### config.mk
export PLATFORM = asap7
export DESIGN_NAME = timer_unit
export DESIGN_NICKNAME = d
export VERILOG_FILES = /design/src/rtl/timer_unit.sv
export SDC_FILE = /design/constraint.sdc
export NUM_CORES = 1
export LEC_CHECK = 0
export BUFFER_PORTS_ARGS = -buffer_cell BUFx2_ASAP7_75t_R
export CORE_MARGIN = 1
export CORE_UTILIZATION = 50
export CORNER = TC
export CTS_BUF_LIST = BUFx2_ASAP7_75t_R
export CTS_CLUSTER_DIAMETER = 5
export DETAILED_ROUTE_END_ITERATION = 7
export PLACE_DENSITY_LB_ADDON = 0.15
export SLEW_MARGIN = 20
export SYNTH_ARGS = -nofsm -noshare
export SYNTH_HDL_FRONTEND = slang
export SYNTH_SLANG_ARGS = --single-unit
### constraint.sdc
# times in ps, capacitances in fF
create_clock -name clk -period 335 [get_ports clk]
set_input_delay 50.25 -clock clk [delete_from_list [all_inputs] [get_ports clk]]
set_output_delay 50.25 -clock clk [all_outputs]
set_load 1 [all_outputs]
### src/rtl/timer_unit.sv
// timer_unit
//   Memory-mapped 32-bit countdown timer for the processor data bus.
//   Three word registers: CTRL (EN, MODE, IM), PRESET (reload value) and
//   COUNT (read-only running count). A four-state FSM (IDLE, LOAD, CNT, INT)
//   loads PRESET, counts down to zero and raises an interrupt flag. Mode 1
//   reloads automatically; any other mode is one-shot and clears EN.
//
// Ports
//   clk     in   1   system clock, rising edge
//   reset   in   1   asynchronous, active-low reset
//   sel     in   1   chip select; writes ignored when low
//   addr    in   2   word offset: 0 CTRL, 1 PRESET, 2 COUNT, 3 reserved
//   we      in   1   write strobe (qualified by sel)
//   byteen  in   4   per-byte write enables
//   wdata   in   32  write data
//   rdata   out  32  combinational read of the register at addr
//   irq     out  1   interrupt request = CTRL.IM & irq_flag
module timer_unit #(
    parameter logic [31:0] PRESET_RST = 32'h0
) (
    input  logic        clk,
    input  logic        reset,
    input  logic        sel,
    input  logic [1:0]  addr,
    input  logic        we,
    input  logic [3:0]  byteen,
    input  logic [31:0] wdata,
    output logic [31:0] rdata,
    output logic        irq
);

    typedef enum logic [1:0] {
        S_IDLE = 2'd0,
        S_LOAD = 2'd1,
        S_CNT  = 2'd2,
        S_INT  = 2'd3
    } state_t;

    state_t      state;
    logic        ctrl_en;
    logic [1:0]  ctrl_mode;
    logic        ctrl_im;
    logic [31:0] preset;
    logic [31:0] count;
    logic        irq_flag;

    logic        wr_ctrl;
    logic        wr_ctrl_low;
    logic        wr_preset;
    logic        auto_reload;
    logic        flag_set;
    logic        flag_clr;
    logic        en_clr;

    // Per-byte merge of a bus write into an existing register value.
    function automatic logic [31:0] merge_bytes(
        input logic [31:0] old_val,
        input logic [31:0] new_val,
        input logic [3:0]  be
    );
        logic [31:0] merged;
        merged = old_val;
        for (int i = 0; i < 4; i++) begin
            if (be[i]) merged[8*i +: 8] = new_val[8*i +: 8];
        end
        return merged;
    endfunction

    // Any byte lane counts as a CTRL write (it clears the flag), but only
    // lane 0 carries implemented bits.
    assign wr_ctrl     = sel && we && (addr == 2'd0) && (byteen != 4'b0000);
    assign wr_ctrl_low = wr_ctrl && byteen[0];
    assign wr_preset   = sel && we && (addr == 2'd1);

    assign auto_reload = (ctrl_mode == 2'b01);

    // Terminal count: covers COUNT = 1 and COUNT = 0 (PRESET of 0 acts as 1).
    assign flag_set = (state == S_CNT) && ctrl_en && (count <= 32'd1);
    assign flag_clr = wr_ctrl || ((state == S_INT) && auto_reload);
    assign en_clr   = (state == S_INT) && !auto_reload;

    always_ff @(posedge clk or negedge reset) begin
        if (!reset) begin
            state     <= S_IDLE;
            ctrl_en   <= 1'b0;
            ctrl_mode <= 2'b00;
            ctrl_im   <= 1'b0;
            preset    <= PRESET_RST;
            count     <= 32'd0;
            irq_flag  <= 1'b0;
        end else begin
            case (state)
                S_IDLE: begin
                    if (ctrl_en) state <= S_LOAD;
                end
                S_LOAD: begin
                    count <= preset;
                    state <= S_CNT;
                end
                S_CNT: begin
                    if (!ctrl_en) begin
                        state <= S_IDLE;
                    end else if (count > 32'd1) begin
                        count <= count - 32'd1;
                    end else begin
                        count <= 32'd0;
                        state <= S_INT;
                    end
                end
                S_INT: begin
                    state <= S_IDLE;
                end
                default: state <= S_IDLE;
            endcase

            // CPU write takes priority over the FSM clearing EN.
            if (wr_ctrl_low) begin
                ctrl_en   <= wdata[0];
                ctrl_mode <= wdata[2:1];
                ctrl_im   <= wdata[3];
            end else if (en_clr) begin
                ctrl_en <= 1'b0;
            end

            // A terminal-count set beats any clear in the same cycle.
            if (flag_set) begin
                irq_flag <= 1'b1;
            end else if (flag_clr) begin
                irq_flag <= 1'b0;
            end

            if (wr_preset) begin
                preset <= merge_bytes(preset, wdata, byteen);
            end
        end
    end

    always_comb begin
        rdata = 32'd0;
        case (addr)
            2'd0:    rdata = {28'd0, ctrl_im, ctrl_mode, ctrl_en};
            2'd1:    rdata = preset;
            2'd2:    rdata = count;
            default: rdata = 32'd0;
        endcase
    end

    assign irq = ctrl_im & irq_flag;

endmodule

### asap7_excerpts/config.mk
# Excerpt of asap7/config.mk
# A value set with ?= is a default, which the design's own settings replace.
export DONT_USE_CELLS          = *x1p*_ASAP7* *xp*_ASAP7*
export DONT_USE_CELLS          += SDF* ICG*
export IO_PLACER_H             ?= M4
export IO_PLACER_V             ?= M5
export PLACE_DENSITY ?= 0.60
export MIN_ROUTING_LAYER       ?= M2
export MIN_CLK_ROUTING_LAYER   ?= M4
export MAX_ROUTING_LAYER       ?= M7
### asap7_excerpts/tech.lef
# Excerpt of asap7/lef/asap7_tech_1x_201209.lef
LAYER M2
  TYPE ROUTING ;
  DIRECTION HORIZONTAL ;
  WIDTH 0.018 ;
  PITCH 0.045 0.036 ;
END M2
LAYER M3
  TYPE ROUTING ;
  DIRECTION VERTICAL ;
  PITCH 0.036 ;
  WIDTH 0.018 ;
END M3
LAYER M4
  TYPE ROUTING ;
  DIRECTION HORIZONTAL ;
  PITCH 0.048 ;
  WIDTH 0.024 ;
END M4
LAYER M5
  TYPE ROUTING ;
  DIRECTION VERTICAL ;
  PITCH 0.048 ;
  WIDTH 0.024 ;
END M5
LAYER M6
  TYPE ROUTING ;
  DIRECTION HORIZONTAL ;
  PITCH 0.064 ;
  WIDTH 0.032 ;
END M6
LAYER M7
  TYPE ROUTING ;
  DIRECTION VERTICAL ;
  PITCH 0.064 ;
  WIDTH 0.032 ;
  TYPE ROUTING ;
  DIRECTION VERTICAL ;
END M7
# Excerpt of asap7/lef/asap7sc7p5t_28_R_1x_220121a.lef
SITE asap7sc7p5t
  CLASS CORE ;
  SIZE 0.054 BY 0.270 ;
END asap7sc7p5t
### asap7_excerpts/setRC.tcl
# Excerpt of asap7/setRC.tcl
# kohm/um and fF/um, for estimates until the routed wires are extracted.
set_layer_rc -layer M2 -resistance 4.62311E-02 -capacitance 1.84542E-01
set_layer_rc -layer M3 -resistance 3.63251E-02 -capacitance 1.53955E-01
set_layer_rc -layer M4 -resistance 2.03083E-02 -capacitance 1.89434E-01
set_layer_rc -layer M5 -resistance 1.93005E-02 -capacitance 1.71593E-01
set_layer_rc -layer M6 -resistance 1.18619E-02 -capacitance 1.76146E-01
set_layer_rc -layer M7 -resistance 1.25311E-02 -capacitance 1.47030E-01
set_wire_rc -signal -resistance 3.23151E-02 -capacitance 1.73323E-01
set_wire_rc -clock -resistance 5.13971E-02 -capacitance 1.44549E-01
### asap7_excerpts/cells.lib
/* Excerpt of the cell library that the flow read, with its values unchanged. Cells: for some kinds
   of gate, the type with the most instances after synthesis of the first run. It also covers part
   of the worst setup path after synthesis of the first run. Some of that path's arcs have their
   delay table, with only the index points near the path's slews and loads. Where several tables fit
   an arc's edges, the slowest sets its delay; tables that set no delay on this path are left out.
   The other tables are samples, cut to their first index points. All files have the units and
   conditions of the first. Everything else is left out. */
/* asap7/lib/NLDM/asap7sc7p5t_AO_RVT_TT_nldm_211120.lib.gz */
library (asap7sc7p5t_AO_RVT_TT_nldm_211120) {
  delay_model : table_lookup;
  capacitive_load_unit (1,ff);
  leakage_power_unit : "1pW";
  time_unit : "1ps";
  voltage_unit : "1V";
  input_threshold_pct_fall : 50;
  input_threshold_pct_rise : 50;
  nom_temperature : 25;
  nom_voltage : 0.7;
  output_threshold_pct_fall : 50;
  output_threshold_pct_rise : 50;
  slew_lower_threshold_pct_fall : 10;
  slew_lower_threshold_pct_rise : 10;
  slew_upper_threshold_pct_fall : 90;
  slew_upper_threshold_pct_rise : 90;
  operating_conditions (PVT_0P7V_25C) {
    process : 1;
    temperature : 25;
    voltage : 0.7;
  }
  lu_table_template (delay_template_7x7_x1) {
    variable_1 : input_net_transition;
    variable_2 : total_output_net_capacitance;
  }
  cell (AO21x1_ASAP7_75t_R) {
    area : 0.08748;
    leakage_power () {
      value : 121.333;
    }
    pin (Y) {
      direction : output;
      function : "(A1 * A2) + (B)";
    }
    pin (A1) {
      direction : input;
      capacitance : 0.556025;
    }
    pin (A2) {
      direction : input;
      capacitance : 0.57002;
    }
    pin (B) {
      direction : input;
      capacitance : 0.570737;
    }
  }
  cell (AO32x1_ASAP7_75t_R) {
    area : 0.11664;
    pin (Y) {
      direction : output;
      function : "(A1 * A2 * A3) + (B1 * B2)";
      timing () {
        related_pin : "A2";
        timing_sense : positive_unate;
        timing_type : combinational;
        when : "(A1 * A3 * B1 * !B2)";
        cell_fall (delay_template_7x7_x1) {
          index_1 ("10, 20");
          index_2 ("0.72, 1.44");
          values ( \
            "29.265, 32.6726", \
            "31.847, 35.2684" \
          );
        }
      }
    }
    pin (A1) {
      direction : input;
      capacitance : 0.502399;
    }
    pin (A2) {
      direction : input;
      capacitance : 0.416872;
    }
    pin (A3) {
      direction : input;
      capacitance : 0.465327;
    }
    pin (B1) {
      direction : input;
      capacitance : 0.443051;
    }
    pin (B2) {
      direction : input;
      capacitance : 0.401133;
    }
  }
}
/* asap7/lib/NLDM/asap7sc7p5t_INVBUF_RVT_TT_nldm_220122.lib.gz */
library (asap7sc7p5t_INVBUF_RVT_TT_nldm_211120) {
  lu_table_template (delay_template_7x7_x1) {
    variable_1 : input_net_transition;
    variable_2 : total_output_net_capacitance;
  }
  cell (BUFx6f_ASAP7_75t_R) {
    area : 0.1458;
    pin (Y) {
      direction : output;
      function : "A";
      timing () {
        related_pin : "A";
        timing_sense : positive_unate;
        timing_type : combinational;
        cell_rise (delay_template_7x7_x1) {
          index_1 ("5, 10, 20, 40");
          index_2 ("5.76, 11.52, 23.04");
          values ( \
            "17.1104, 21.3629, 29.3102", \
            "18.8364, 23.095, 31.0416", \
            "22.1322, 26.3731, 34.3126", \
            "27.1907, 31.4782, 39.4574" \
          );
        }
        cell_fall (delay_template_7x7_x1) {
          index_1 ("20, 40, 80");
          index_2 ("2.88, 5.76, 11.52, 23.04");
          values ( \
            "21.2604, 23.4789, 27.2467, 33.9522", \
            "27.2737, 29.6023, 33.501, 40.2615", \
            "35.5785, 38.1133, 42.1747, 49.1103" \
          );
        }
      }
    }
    pin (A) {
      direction : input;
      capacitance : 1.20287;
    }
  }
}
/* asap7/lib/NLDM/asap7sc7p5t_OA_RVT_TT_nldm_211120.lib.gz */
library (asap7sc7p5t_OA_RVT_TT_nldm_211120) {
  power_lut_template (power_template_7x7_x1) {
    variable_1 : input_transition_time;
    variable_2 : total_output_net_capacitance;
  }
  cell (OAI22x1_ASAP7_75t_R) {
    area : 0.1458;
    leakage_power () {
      value : 175.944;
    }
    pin (Y) {
      direction : output;
      function : "(!A1 * !A2) + (!B1 * !B2)";
      internal_power () {
        related_pin : "B2";
        when : "(!A1 * A2 * !B1)";
        rise_power (power_template_7x7_x1) {
          index_1 ("5, 10, 20");
          index_2 ("0.72, 1.44");
          values ( \
            "0.38288, 0.383716", \
            "0.376819, 0.376965", \
            "0.371713, 0.373731" \
          );
        }
      }
    }
    pin (A1) {
      direction : input;
      capacitance : 1.07027;
    }
    pin (A2) {
      direction : input;
      capacitance : 1.2082;
    }
    pin (B1) {
      direction : input;
      capacitance : 0.978748;
    }
    pin (B2) {
      direction : input;
      capacitance : 1.12179;
    }
  }
}
/* asap7/lib/NLDM/asap7sc7p5t_SEQ_RVT_TT_nldm_220123.lib */
library (asap7sc7p5t_SEQ_RVT_TT_nldm_220123) {
  lu_table_template (delay_template_7x7) {
    variable_1 : input_net_transition;
    variable_2 : total_output_net_capacitance;
  }
  power_lut_template (passive_power_template_7x1) {
    variable_1 : input_transition_time;
  }
  cell (DFFASRHQNx1_ASAP7_75t_R) {
    area : 0.37908;
    leakage_power () {
      value : 288.555;
    }
    pin (QN) {
      direction : output;
      function : "IQN";
      timing () {
        related_pin : "CLK";
        timing_sense : non_unate;
        timing_type : rising_edge;
        cell_rise (delay_template_7x7) {
          index_1 ("5, 10");
          index_2 ("1.44, 2.88, 5.76");
          values ( \
            "56.4726, 65.0016, 79.1087", \
            "58.1956, 66.7304, 80.8384" \
          );
        }
      }
    }
    pin (CLK) {
      direction : input;
      capacitance : 0.462899;
      internal_power () {
        when : "(!D * !RESETN * !SETN * !QN)";
        rise_power (passive_power_template_7x1) {
          index_1 ("5, 10");
          values ( \
            "0.267014, 0.264108" \
          );
        }
      }
    }
    pin (D) {
      direction : input;
      capacitance : 0.561679;
    }
    pin (RESETN) {
      direction : input;
      capacitance : 0.73979;
    }
    pin (SETN) {
      direction : input;
      capacitance : 1.07945;
    }
    ff (IQN,IQNN) {
      clear : "!SETN";
      clocked_on : "CLK";
      next_state : "!D";
      preset : "!RESETN";
    }
  }
}
/* asap7/lib/NLDM/asap7sc7p5t_SIMPLE_RVT_TT_nldm_211120.lib.gz */
library (asap7sc7p5t_SIMPLE_RVT_TT_nldm_211120) {
  lu_table_template (delay_template_7x7_x1) {
    variable_1 : input_net_transition;
    variable_2 : total_output_net_capacitance;
  }
  cell (AND4x1_ASAP7_75t_R) {
    area : 0.10206;
    pin (Y) {
      direction : output;
      function : "(A * B * C * D)";
      timing () {
        related_pin : "C";
        timing_sense : positive_unate;
        timing_type : combinational;
        cell_rise (delay_template_7x7_x1) {
          index_1 ("20, 40, 80");
          index_2 ("0.72, 1.44");
          values ( \
            "31.9729, 36.1195", \
            "35.315, 39.5005", \
            "40.4174, 44.717" \
          );
        }
      }
    }
    pin (A) {
      direction : input;
      capacitance : 0.59462;
    }
    pin (B) {
      direction : input;
      capacitance : 0.552521;
    }
    pin (C) {
      direction : input;
      capacitance : 0.549304;
    }
    pin (D) {
      direction : input;
      capacitance : 0.567779;
    }
  }
  cell (NAND2x1_ASAP7_75t_R) {
    area : 0.08748;
    leakage_power () {
      value : 91.2355;
    }
    pin (Y) {
      direction : output;
      function : "(!A) + (!B)";
    }
    pin (A) {
      direction : input;
      capacitance : 0.990183;
    }
    pin (B) {
      direction : input;
      capacitance : 0.990331;
    }
  }
  cell (NAND3x1_ASAP7_75t_R) {
    area : 0.16038;
    pin (Y) {
      direction : output;
      function : "(!A) + (!B) + (!C)";
      timing () {
        related_pin : "A";
        timing_sense : negative_unate;
        timing_type : combinational;
        cell_fall (delay_template_7x7_x1) {
          index_1 ("10, 20, 40");
          index_2 ("0.72, 1.44, 2.88");
          values ( \
            "8.51117, 10.5822, 14.6369", \
            "10.548, 13.2876, 17.7969", \
            "13.0771, 16.8545, 22.8364" \
          );
        }
      }
    }
    pin (A) {
      direction : input;
      capacitance : 1.29358;
    }
    pin (B) {
      direction : input;
      capacitance : 1.26033;
    }
    pin (C) {
      direction : input;
      capacitance : 1.208;
    }
  }
  cell (OR3x1_ASAP7_75t_R) {
    area : 0.08748;
    pin (Y) {
      direction : output;
      function : "(A) + (B) + (C)";
      timing () {
        related_pin : "B";
        timing_sense : positive_unate;
        timing_type : combinational;
        cell_fall (delay_template_7x7_x1) {
          index_1 ("10, 20, 40");
          index_2 ("0.72, 1.44");
          values ( \
            "28.5706, 32.1562", \
            "30.9661, 34.5532", \
            "35.4464, 39.0772" \
          );
        }
      }
    }
    pin (A) {
      direction : input;
      capacitance : 0.591509;
    }
    pin (B) {
      direction : input;
      capacitance : 0.553062;
    }
    pin (C) {
      direction : input;
      capacitance : 0.553348;
    }
  }
}
# The excerpt's cells in the synthesized netlist of the first run
# synth_cells_by_type
cell,count,area_um2
DFFASRHQNx1,71,26.915
NAND2x1,55,4.811
AO21x1,36,3.149
OAI22x1,34,4.957
AND4x1,31,3.164
OR3x1,16,1.400
AO32x1,11,1.283
NAND3x1,3,0.481
BUFx6f,2,0.292
types not in the excerpt (26),240,22.584
total,499,69.036

# Slew, load and delay along the worst setup path after synthesis of the first run
# OpenSTA, ideal clock, no wires.
# synth_launch
path_kind,flip-flop to flip-flop
launch_clock_arrival_ps,0.0
# synth_arcs
cell,arc,edge_in_out,in_slew_ps,load_cap_fF,cell_delay_ps,t_out_ps
DFFASRHQNx1,CLK -> QN,rise -> rise,0.0,4.61,71.8,71.8
AND4x1,C -> Y,rise -> rise,53.7,1.20,39.9,111.6
BUFx6f,A -> Y,rise -> rise,19.6,6.66,22.7,134.3
NAND3x1,A -> Y,rise -> fall,14.2,0.51,8.7,143.0
OR5x1,E -> Y,fall -> fall,11.2,3.13,59.6,202.6
BUFx6f,A -> Y,fall -> fall,33.1,7.17,28.5,231.0
AO32x1,A2 -> Y,fall -> fall,13.5,0.55,29.4,260.4
OR3x1,B -> Y,fall -> fall,10.9,0.56,28.0,288.4
# synth_capture
arrival_time_ps,288.4
required_ps,326.3
slack_ps,37.9

==> impl_metrics.env, run 1 <==
export IMPL_status="completed"
export IMPL_start_util_pct=50.7
export IMPL_gp_congestion=0.601
export IMPL_drc_errors=0
export IMPL_diodes=0
export IMPL_startpoint_type="flip-flop"
export IMPL_path_cells="INVx2 > OR3x1 > AND2x4 > INVx1 > BUFx3 > OA21x2 > OA22x2"
export IMPL_fin_nets=724
export IMPL_num_rows=43
export IMPL_internal_power_uw=665
export IMPL_p_seq_share_pct=37.9
export IMPL_async_flop_share_pct=100
export IMPL_hold_viol_final=0
export IMPL_synth_area_leader_cell="DFFASRHQNx1"
export IMPL_ys_seq_area_share_pct=39.0
export IMPL_grt_pass1_vias=5413
export IMPL_finalClockSkew_ps=6.53
export IMPL_wl_per_cell_um=2.18
export IMPL_finalPower_mw=1.16
export IMPL_relSlewSlack_pct=57.2
export IMPL_p_leak_nw=59.0
export IMPL_hpwl_um=1270
export IMPL_synth_common_cells="DFFASRHQNx1 (71), NAND2x1 (55), AO21x1 (36), OAI22x1 (34)"
export IMPL_clk_pin_slew_ps=36
export IMPL_fin_hold_ws_ps=10.5
export IMPL_holdBufCountCts=27
export IMPL_drtAntennaViolNets=0
export IMPL_required_ps=384
export IMPL_setup_violations=0
export IMPL_grtUsageTotal_pct=11.2
export IMPL_switchingPower_uw=495
export IMPL_area_delta_synth_final_pct=21.1
export IMPL_crit_path_top_delay_cell="DFFASRHQNx1"
export IMPL_die_h_um=13.8
export IMPL_layout_drive_gt1_share_pct=34.1
export IMPL_portBuffers=74
export IMPL_worstMarginPinSlew_ps=137
export IMPL_grt_overflow_total=0
export IMPL_post_cts_setup_buffer_count=0
export IMPL_grt_pass1_wl_um=2720
export IMPL_coreArea_um2=136
export IMPL_dieArea_um2=189
export IMPL_irDropWorstVdd_uv=4920
export IMPL_cts_resized=0
export IMPL_grt_use_m3_pct=22.1
export IMPL_cts_root_buf="BUFx2"
export IMPL_fin_setup_tns_ps=0
export IMPL_dp_cells=730
export IMPL_arrival_ps=367
export IMPL_num_vias=5768
export IMPL_min_path_type="input pin to flip-flop"
export IMPL_cts_tree="done"
export IMPL_htreeDepth=3
export IMPL_synth_seq_cells=71
export IMPL_cts_inserted_buffers=9
export IMPL_rsz0062_at_grt="false"
export IMPL_grtUsagem4_pct=2.66
export IMPL_p_per_area_nw_per_um2=13900
export IMPL_synthFlopType="DFFASRHQNx1"
export IMPL_min_period_over_period_pct=94.7
export IMPL_timing_critical_path_buf_inv=3
export IMPL_drt_first_iter_violations=143
export IMPL_worstSetupPathType="flip-flop to flip-flop"
export IMPL_filler_cell_count=765
export IMPL_dp_slack_ps=29.7
export IMPL_wl_um=1690
export IMPL_firstDrtPassIters=4
export IMPL_worst_slack_ps=17.7
export IMPL_ys_top_cells_by_area="DFFASRHQNx1 (39%), OAI22x1 (7.2%), NAND2x1 (7.0%)"
export IMPL_crit_family="buffers and inverters"
export IMPL_combPwrFrac_pct=51.8
export IMPL_grt_max_degree=36
export IMPL_crit_path_end_kind="flip-flop"
export IMPL_synth_cell_types=35
export IMPL_use_m2_pct=26.7
export IMPL_yosysTopAreaCellShare_pct=39.0
export IMPL_syn_inst=499
export IMPL_clkSinkCount=71
export IMPL_drv_slew=0
export IMPL_yosysMostFrequentCell="DFFASRHQNx1"
export IMPL_clockBufferDepth=2
export IMPL_instances_no_fill=773
export IMPL_crit_path_max_fanout=12
export IMPL_avgViaCountPerCell=7.46
export IMPL_grt_busiest_layer="M2"
export IMPL_pwr_share_clk_pct=10.3
export IMPL_ios=75
export IMPL_layout_min_cycle_time_ps=317
export IMPL_syn_area_um2=69.0
export IMPL_maxCapViolations=0
export IMPL_dieWidth_um=13.8
export IMPL_max_stage_delay_ps=69
export IMPL_fmax_ghz=3.15
export IMPL_clk_latency_ps=66
export IMPL_ys_warn_count=1
export IMPL_switching_share_pct=42.6
export IMPL_syn_avg_cell_area_um2=0.138
per-layer routing:
metal / vias to the layer above / wire length (µm)
M5: 2 / 48
M6: 0 / 5
M1: 2119 / -
M7: - / 0
M2: 3149 / 637
M4: 56 / 184
M3: 442 / 813
flip-flops by register name, summed over array words and instances, names as in the netlist:
| signal | count |
|---|---|
| count | 32 |
| ctrl_en | 1 |
| ctrl_im | 1 |
| ctrl_mode | 2 |
| irq_flag | 1 |
| preset | 32 |
| state | 2 |
worst register-to-register path, stage by stage, from the launching register on:
cell	delay, ps
DFFASRHQNx1	69
INVx2	24
OR3x1	39
AND2x4	29
INVx1	38
BUFx3	46
OA21x2	33
OA22x2	22
final cells by class:
| type | count | area [µm²] | area share, % |
|---|---|---|---|
| multi-input combinational | 348 | 37.0 | 44.3 |
| sequential | 71 | 26.9 | 32.2 |
| timing repair buffer | 147 | 11.5 | 13.8 |
| tie | 71 | 3.11 | 3.71 |
| tap | 86 | 2.51 | 3.00 |
| inverter | 34 | 1.50 | 1.80 |
| clock buffer | 9 | 0.656 | 0.785 |
| clock inverter | 7 | 0.408 | 0.488 |
kinds of logic after synthesis:
| logic type | share of synthesized area (%) |
|---|---|
| AO/OA/AOI/OAI | 27.8 |
| AND/OR/NAND/NOR | 25.6 |
| flip-flops | 39.0 |
| XOR/XNOR | 0.232 |
| buffers and inverters | 7.35 |
| other | 0.0634 |
path summary, 6_finish.rpt:
path                       slack, ps    endpoint  startpoint  cells after the start
max                               18   count[23]    state[0]                      7
min                               11  preset[10]   wdata[10]                      3
min in group asynchronous         16  preset[16]       reset                      3
max in group asynchronous        277    state[1]       reset                      3
min reg2reg                       62   count[31]  preset[31]                      1
max reg2reg                       18   count[23]    state[0]                      7
cell usage in the layout, fill, tap and decap left out, types with 31 or more instances in the layout:
cell,synthesis,final
DFFASRHQNx1,71,71
AND4x1,31,31
BUFx2,33,110
NAND2x1,55,55
BUFx3,10,44
OAI22x1,34,34
OA21x2,31,31
AND3x1,32,32
INVx1,33,33
TIEHIx1,1,71
AO21x1,36,36
through the flow:
step                util (%)  cell area, µm²
global placement        59.2            80.6
detailed placement      59.2            80.6
floorplan                  -            72.1
CTS                     61.5            83.6
finish                  61.5            83.6
global route            61.5            83.6
power by group through the flow:
stage	Clock (mW)	Sequential, mW	Combinational, mW
3_3_place_gp	0	0.446	0.586
6_report	0.120	0.440	0.600
3_5_place_dp	0	0.447	0.592
4_1_cts	0.123	0.439	0.599
5_1_grt	0.130	0.447	0.631
2_1_floorplan	0	0.428	0.484
(Power assumes the default switching activity.)
==> inputs of run 2 (changes only) <==
--- a/config.mk
+++ b/config.mk
@@ -12,7 +12,7 @@
 export CTS_BUF_LIST = BUFx2_ASAP7_75t_R
 export CTS_CLUSTER_DIAMETER = 5
 export DETAILED_ROUTE_END_ITERATION = 7
-export PLACE_DENSITY_LB_ADDON = 0.15
+export PLACE_DENSITY = 0.72
 export SLEW_MARGIN = 20
 export SYNTH_ARGS = -nofsm -noshare
 export SYNTH_HDL_FRONTEND = slang
==> run 2 against run 1 <==
- critical path depth is 2 lower
- clock power is 7% higher
- hold slack worse by 6.4 ps
- fmax is 1.0% lower
- highest routed layer is now M5
- core utilization is 0.21 points higher
==> impl_metrics.env, run 2 (synthesis gave the netlist of run 1 again) <==
export IMPL_p_per_area_nw_per_um2=14100
export IMPL_pwr_share_clk_pct=10.9
export IMPL_dieWidth_um=13.8
export IMPL_switching_share_pct=42.7
export IMPL_coreArea_um2=136
export IMPL_hold_viol_final=0
export IMPL_layout_drive_gt1_share_pct=34.3
export IMPL_ff2ff_setup_slack_ps=14
export IMPL_m2_length_um=617
export IMPL_fin_hold_ws_ps=4.14
export IMPL_drtAntennaViolNets=0
export IMPL_startpoint_type="flip-flop"
export IMPL_p_seq_share_pct=35.5
export IMPL_clockBufferDepth=2
export IMPL_status="completed"
export IMPL_portBuffers=74
export IMPL_wl_m4_um=195
export IMPL_die_h_um=13.8
export IMPL_firstDrtPassIters=4
export IMPL_final_common_cell="BUFx2"
export IMPL_cp_startpoint="count[2]"
export IMPL_p_leak_nw=59.6
export IMPL_start_util_pct=50.7
export IMPL_most_common_layout_cells="BUFx2 (108), DFFASRHQNx1 (71), TIEHIx1 (71)"
export IMPL_top_regs="count: 32 flops, preset: 32 flops"
export IMPL_rsz0062_at_grt="false"
export IMPL_finalPower_mw=1.18
export IMPL_grt_pass1_wl_um=2690
export IMPL_drc_errors=0
export IMPL_cts_tree="done"
export IMPL_cts_root_buf="BUFx2"
export IMPL_clk_pin_slew_ps=39
export IMPL_filler_cell_count=773
export IMPL_htreeDepth=3
export IMPL_ios=75
export IMPL_min_path_type="input pin to async pin"
export IMPL_clkSinkCount=71
export IMPL_fin_nets=726
export IMPL_irDropWorstVdd_uv=4640
export IMPL_worstSetupPathType="flip-flop to flip-flop"
export IMPL_wl_um=1690
export IMPL_seq_area_um2=26.9
export IMPL_worst_slack_ps=14.5
export IMPL_gp_congestion=0.589
export IMPL_setup_violations=0
export IMPL_relSlewSlack_pct=58.4
export IMPL_dieArea_um2=189
export IMPL_routed_wl_m3_um=831
export IMPL_post_cts_setup_buffer_count=0
export IMPL_num_rows=43
export IMPL_crit_path_end_kind="flip-flop"
export IMPL_drv_slew=0
export IMPL_required_ps=384
export IMPL_arrival_ps=370
export IMPL_worstMarginPinSlew_ps=133
export IMPL_maxCapViolations=0
export IMPL_grt_max_degree=72
export IMPL_area_delta_synth_final_pct=21.5
export IMPL_fin_setup_tns_ps=0
export IMPL_multi_input_area_um2=37.0
export IMPL_avgViaCountPerCell=7.42
export IMPL_crit_path_max_fanout=10
export IMPL_finalClockSkew_ps=7.03
export IMPL_grtUsageTotal_pct=11.1
export IMPL_drt_first_iter_violations=181
export IMPL_layout_min_cycle_time_ps=321
export IMPL_clk_latency_ps=68
export IMPL_cts_inserted_buffers=9
export IMPL_fmax_ghz=3.12
export IMPL_dp_slack_ps=29.4
export IMPL_internal_power_uw=677
export IMPL_switchingPower_uw=504
export IMPL_wl_per_cell_um=2.17
export IMPL_grt_overflow_total=0
export IMPL_holdBufCountCts=25
export IMPL_reg2reg_from="count[2]"
export IMPL_num_vias=5754
export IMPL_grt_pass1_vias=5356
export IMPL_cts_resized=0
export IMPL_diodes=0
export IMPL_final_util_pct=61.7
export IMPL_hpwl_um=1260
export IMPL_combPwrFrac_pct=53.6
export IMPL_min_period_over_period_pct=95.7
run 2: through the flow:
stage	instances	area, µm²
floorplan	569	72.1
global placement	734	80.9
detailed placement	734	80.9
CTS	775	83.9
global route	775	83.9
finish	775	83.9
run 2: worst max-delay path, stage by stage, from the launching register on:
cell and delay, ps:
DFFASRHQNx1 81, AND4x1 68, AND4x1 68, OA211x2 37
AO21x1 20, AO32x1 25
run 2: area by class of cell:
class                           count  share of cell area (%)
Multi-Input combinational cell    348                    44.1
Sequential cell                    71                    32.1
Timing Repair Buffer              149                    14.0
Tie cell                           71                    3.70
Tap cell                           86                    2.99
Inverter                           34                    1.79
Clock buffer                        9                   0.782
Clock inverter                      7                   0.591
run 2: metal layers:
layer  part of all wire [%]  up-vias  global-route usage, %
M7                        0        -                      0
M6                        0        0                      0
M5                      2.4        0                   3.19
M4                       12       38                   2.56
M3                       49      433                   22.4
M2                       37     3160                   26.0
M1                        -     2123                      -
run 2: worst paths after layout:
check	endpoint	depth (start not counted)
min in group clk	preset[5]	3
worst max-delay path	count[21]	5
max in group asynchronous	preset[25]	2
worst max register to register	count[21]	5
worst min-delay path	preset[15]	2
worst min register to register	count[31]	1
run 2: power groups by stage:
stage,clock [mW],combinational [mW],sequential (mW)
finish,0.129,0.633,0.419
detailed placement,0,0.623,0.427
floorplan,0,0.484,0.428
global route,0.138,0.661,0.424
CTS,0.130,0.629,0.419
global placement,0,0.615,0.425
==> inputs of run 3 (changes only) <==
--- a/config.mk
+++ b/config.mk
@@ -7,12 +7,12 @@
 export LEC_CHECK = 0
 export BUFFER_PORTS_ARGS = -buffer_cell BUFx2_ASAP7_75t_R
 export CORE_MARGIN = 1
-export CORE_UTILIZATION = 50
+export CORE_UTILIZATION = 45
 export CORNER = TC
 export CTS_BUF_LIST = BUFx2_ASAP7_75t_R
 export CTS_CLUSTER_DIAMETER = 5
 export DETAILED_ROUTE_END_ITERATION = 7
-export PLACE_DENSITY = 0.72
+export PLACE_DENSITY = 0.67
 export SLEW_MARGIN = 20
 export SYNTH_ARGS = -nofsm -noshare
 export SYNTH_HDL_FRONTEND = slang
==> run 3 against run 2 <==
- the run now ends with hold timing unresolved
- clock power about the same
- design area up 0.16%
- combinational power rose by 2%
- fmax about the same
- critical path type unchanged
- critical endpoint is now count[17]
- largest cell class unchanged
==> impl_metrics.env, run 3 (synthesis gave the netlist of run 1 again) <==
export IMPL_filler_cell_count=793
export IMPL_clockBufferDepth=2
export IMPL_grtUsageTotal_pct=10.4
export IMPL_grt_overflow_total=0
export IMPL_fin_setup_tns_ps=0
export IMPL_setup_violations=0
export IMPL_worstSetupPathType="flip-flop to flip-flop"
export IMPL_drc_errors=0
export IMPL_reg2reg_from="count[2]"
export IMPL_r2r_end="count[17]"
export IMPL_ios=75
export IMPL_die_h_um=14.4
export IMPL_top_regs="count: 32 flops, preset: 32 flops"
export IMPL_wl_m4_um=209
export IMPL_crit_path_max_fanout=8
export IMPL_finalClockSkew_ps=7.97
export IMPL_gp_congestion=0.580
export IMPL_portBuffers=74
export IMPL_layout_min_cycle_time_ps=320
export IMPL_ff2ff_setup_slack_ps=15
export IMPL_grt_max_degree=40
export IMPL_relSlewSlack_pct=48.9
export IMPL_clk_latency_ps=69
export IMPL_fin_hold_ws_ps=-0.110
export IMPL_fin_nets=724
export IMPL_required_ps=398
export IMPL_avgViaCountPerCell=7.53
export IMPL_wl_um=1750
export IMPL_area_delta_synth_final_pct=21.7
export IMPL_hpwl_um=1300
export IMPL_startpoint_type="flip-flop"
export IMPL_diodes=0
export IMPL_cts_root_buf="BUFx2"
export IMPL_dieWidth_um=14.4
export IMPL_dp_cells=736
export IMPL_dieArea_um2=207
export IMPL_crit_path_end_kind="flip-flop"
export IMPL_firstDrtPassIters=4
export IMPL_maxCapViolations=0
export IMPL_drt_first_iter_violations=141
export IMPL_hold_viol_final=1
export IMPL_worstMarginPinSlew_ps=164
export IMPL_start_util_pct=46.1
export IMPL_multi_input_area_um2=37.0
export IMPL_min_path_type="input pin to async pin"
export IMPL_arrival_ps=383
export IMPL_num_rows=45
export IMPL_seq_area_um2=26.9
export IMPL_clkSinkCount=71
export IMPL_wl_per_cell_um=2.25
export IMPL_min_period_over_period_pct=95.7
export IMPL_cts_inserted_buffers=9
export IMPL_coreArea_um2=150
export IMPL_drv_slew=0
export IMPL_routed_wl_m3_um=842
export IMPL_htreeDepth=3
export IMPL_status="finished, violations left"
export IMPL_ff2ff_path_depth=6
export IMPL_grt_pass1_wl_um=2750
export IMPL_m2_length_um=657
export IMPL_finalPower_mw=1.19
export IMPL_final_common_cell="BUFx2"
export IMPL_cts_tree="done"
export IMPL_p_leak_nw=59.7
export IMPL_irDropWorstVdd_uv=2990
export IMPL_drtAntennaViolNets=0
export IMPL_clk_pin_slew_ps=40
export IMPL_grt_pass1_vias=5337
export IMPL_layout_drive_gt1_share_pct=34.1
export IMPL_num_vias=5854
export IMPL_violations="hold timing"
export IMPL_fmax_ghz=3.12
export IMPL_most_common_layout_cells="BUFx2 (109), DFFASRHQNx1 (71), TIEHIx1 (71)"
export IMPL_rsz0062_at_grt="false"
export IMPL_p_per_area_nw_per_um2=14200
export IMPL_instances_no_fill=777
==> run 3: metal layers <==
metal | vias up | share of wire, % | track usage (%)
M1 | 2119 | - | -
M2 | 3237 | 38 | 24.8
M3 | 456 | 48 | 20.4
M4 | 42 | 12 | 2.77
M5 | 0 | 2.4 | 2.86
M6 | 0 | 0 | 0
M7 | - | 0 | 0
==> run 3: area by class of cell <==
cell class,count,area share [%]
multi-input cells,348,44.0
well taps,90,3.12
flip-flops and latches,71,32.0
inverters,34,1.79
clock inverters,6,0.451
repair buffers,147,14.0
tie cells,71,3.70
clock buffers,10,0.868
==> run 3: per-stage QoR <==
stage          area, µm²  setup slack [ps]  util, %
2_1_floorplan       72.1              37.9        -
3_3_place_gp        81.1              34.7     54.2
3_5_place_dp        81.1              29.7     54.2
4_1_cts             84.0              20.2     56.2
5_1_grt             84.0              12.0     56.2
6_report            84.0              14.5     56.2
==> run 3: timing repair <==
action	CTS	global route
gates resized for setup	0	0
hold buffers	25	0
hold endpoints to repair	26	0
setup buffers	0	0
==> run 3: worst max path at each step <==
stage / from / cells past startpoint / slack [ps] / endpoint
global route: count[2] / 6 / 12 / count[17]
finish: count[2] / 6 / 15 / count[17]
global placement: count[2] / 6 / 35 / count[17]
floorplan: count[6] / 7 / 38 / count[17]
CTS: count[2] / 6 / 20 / count[17]
detailed placement: count[2] / 6 / 30 / count[17]
==> run 3: worst max-delay path: stages, from the launching register on <==
cell and delay, ps:
DFFASRHQNx1 82, AND4x1 45, NAND3x1 12, OR5x1 73, BUFx3 39, AO32x1 32
OR3x1 29
==> run 3: power by group <==
part / internal [mW] / total, mW / switching (mW)
Combinational: 0.301 / 0.643 / 0.342
Clock: 0.0350 / 0.126 / 0.0911
Sequential: 0.347 / 0.420 / 0.0726
Total: 0.683 / 1.19 / 0.506
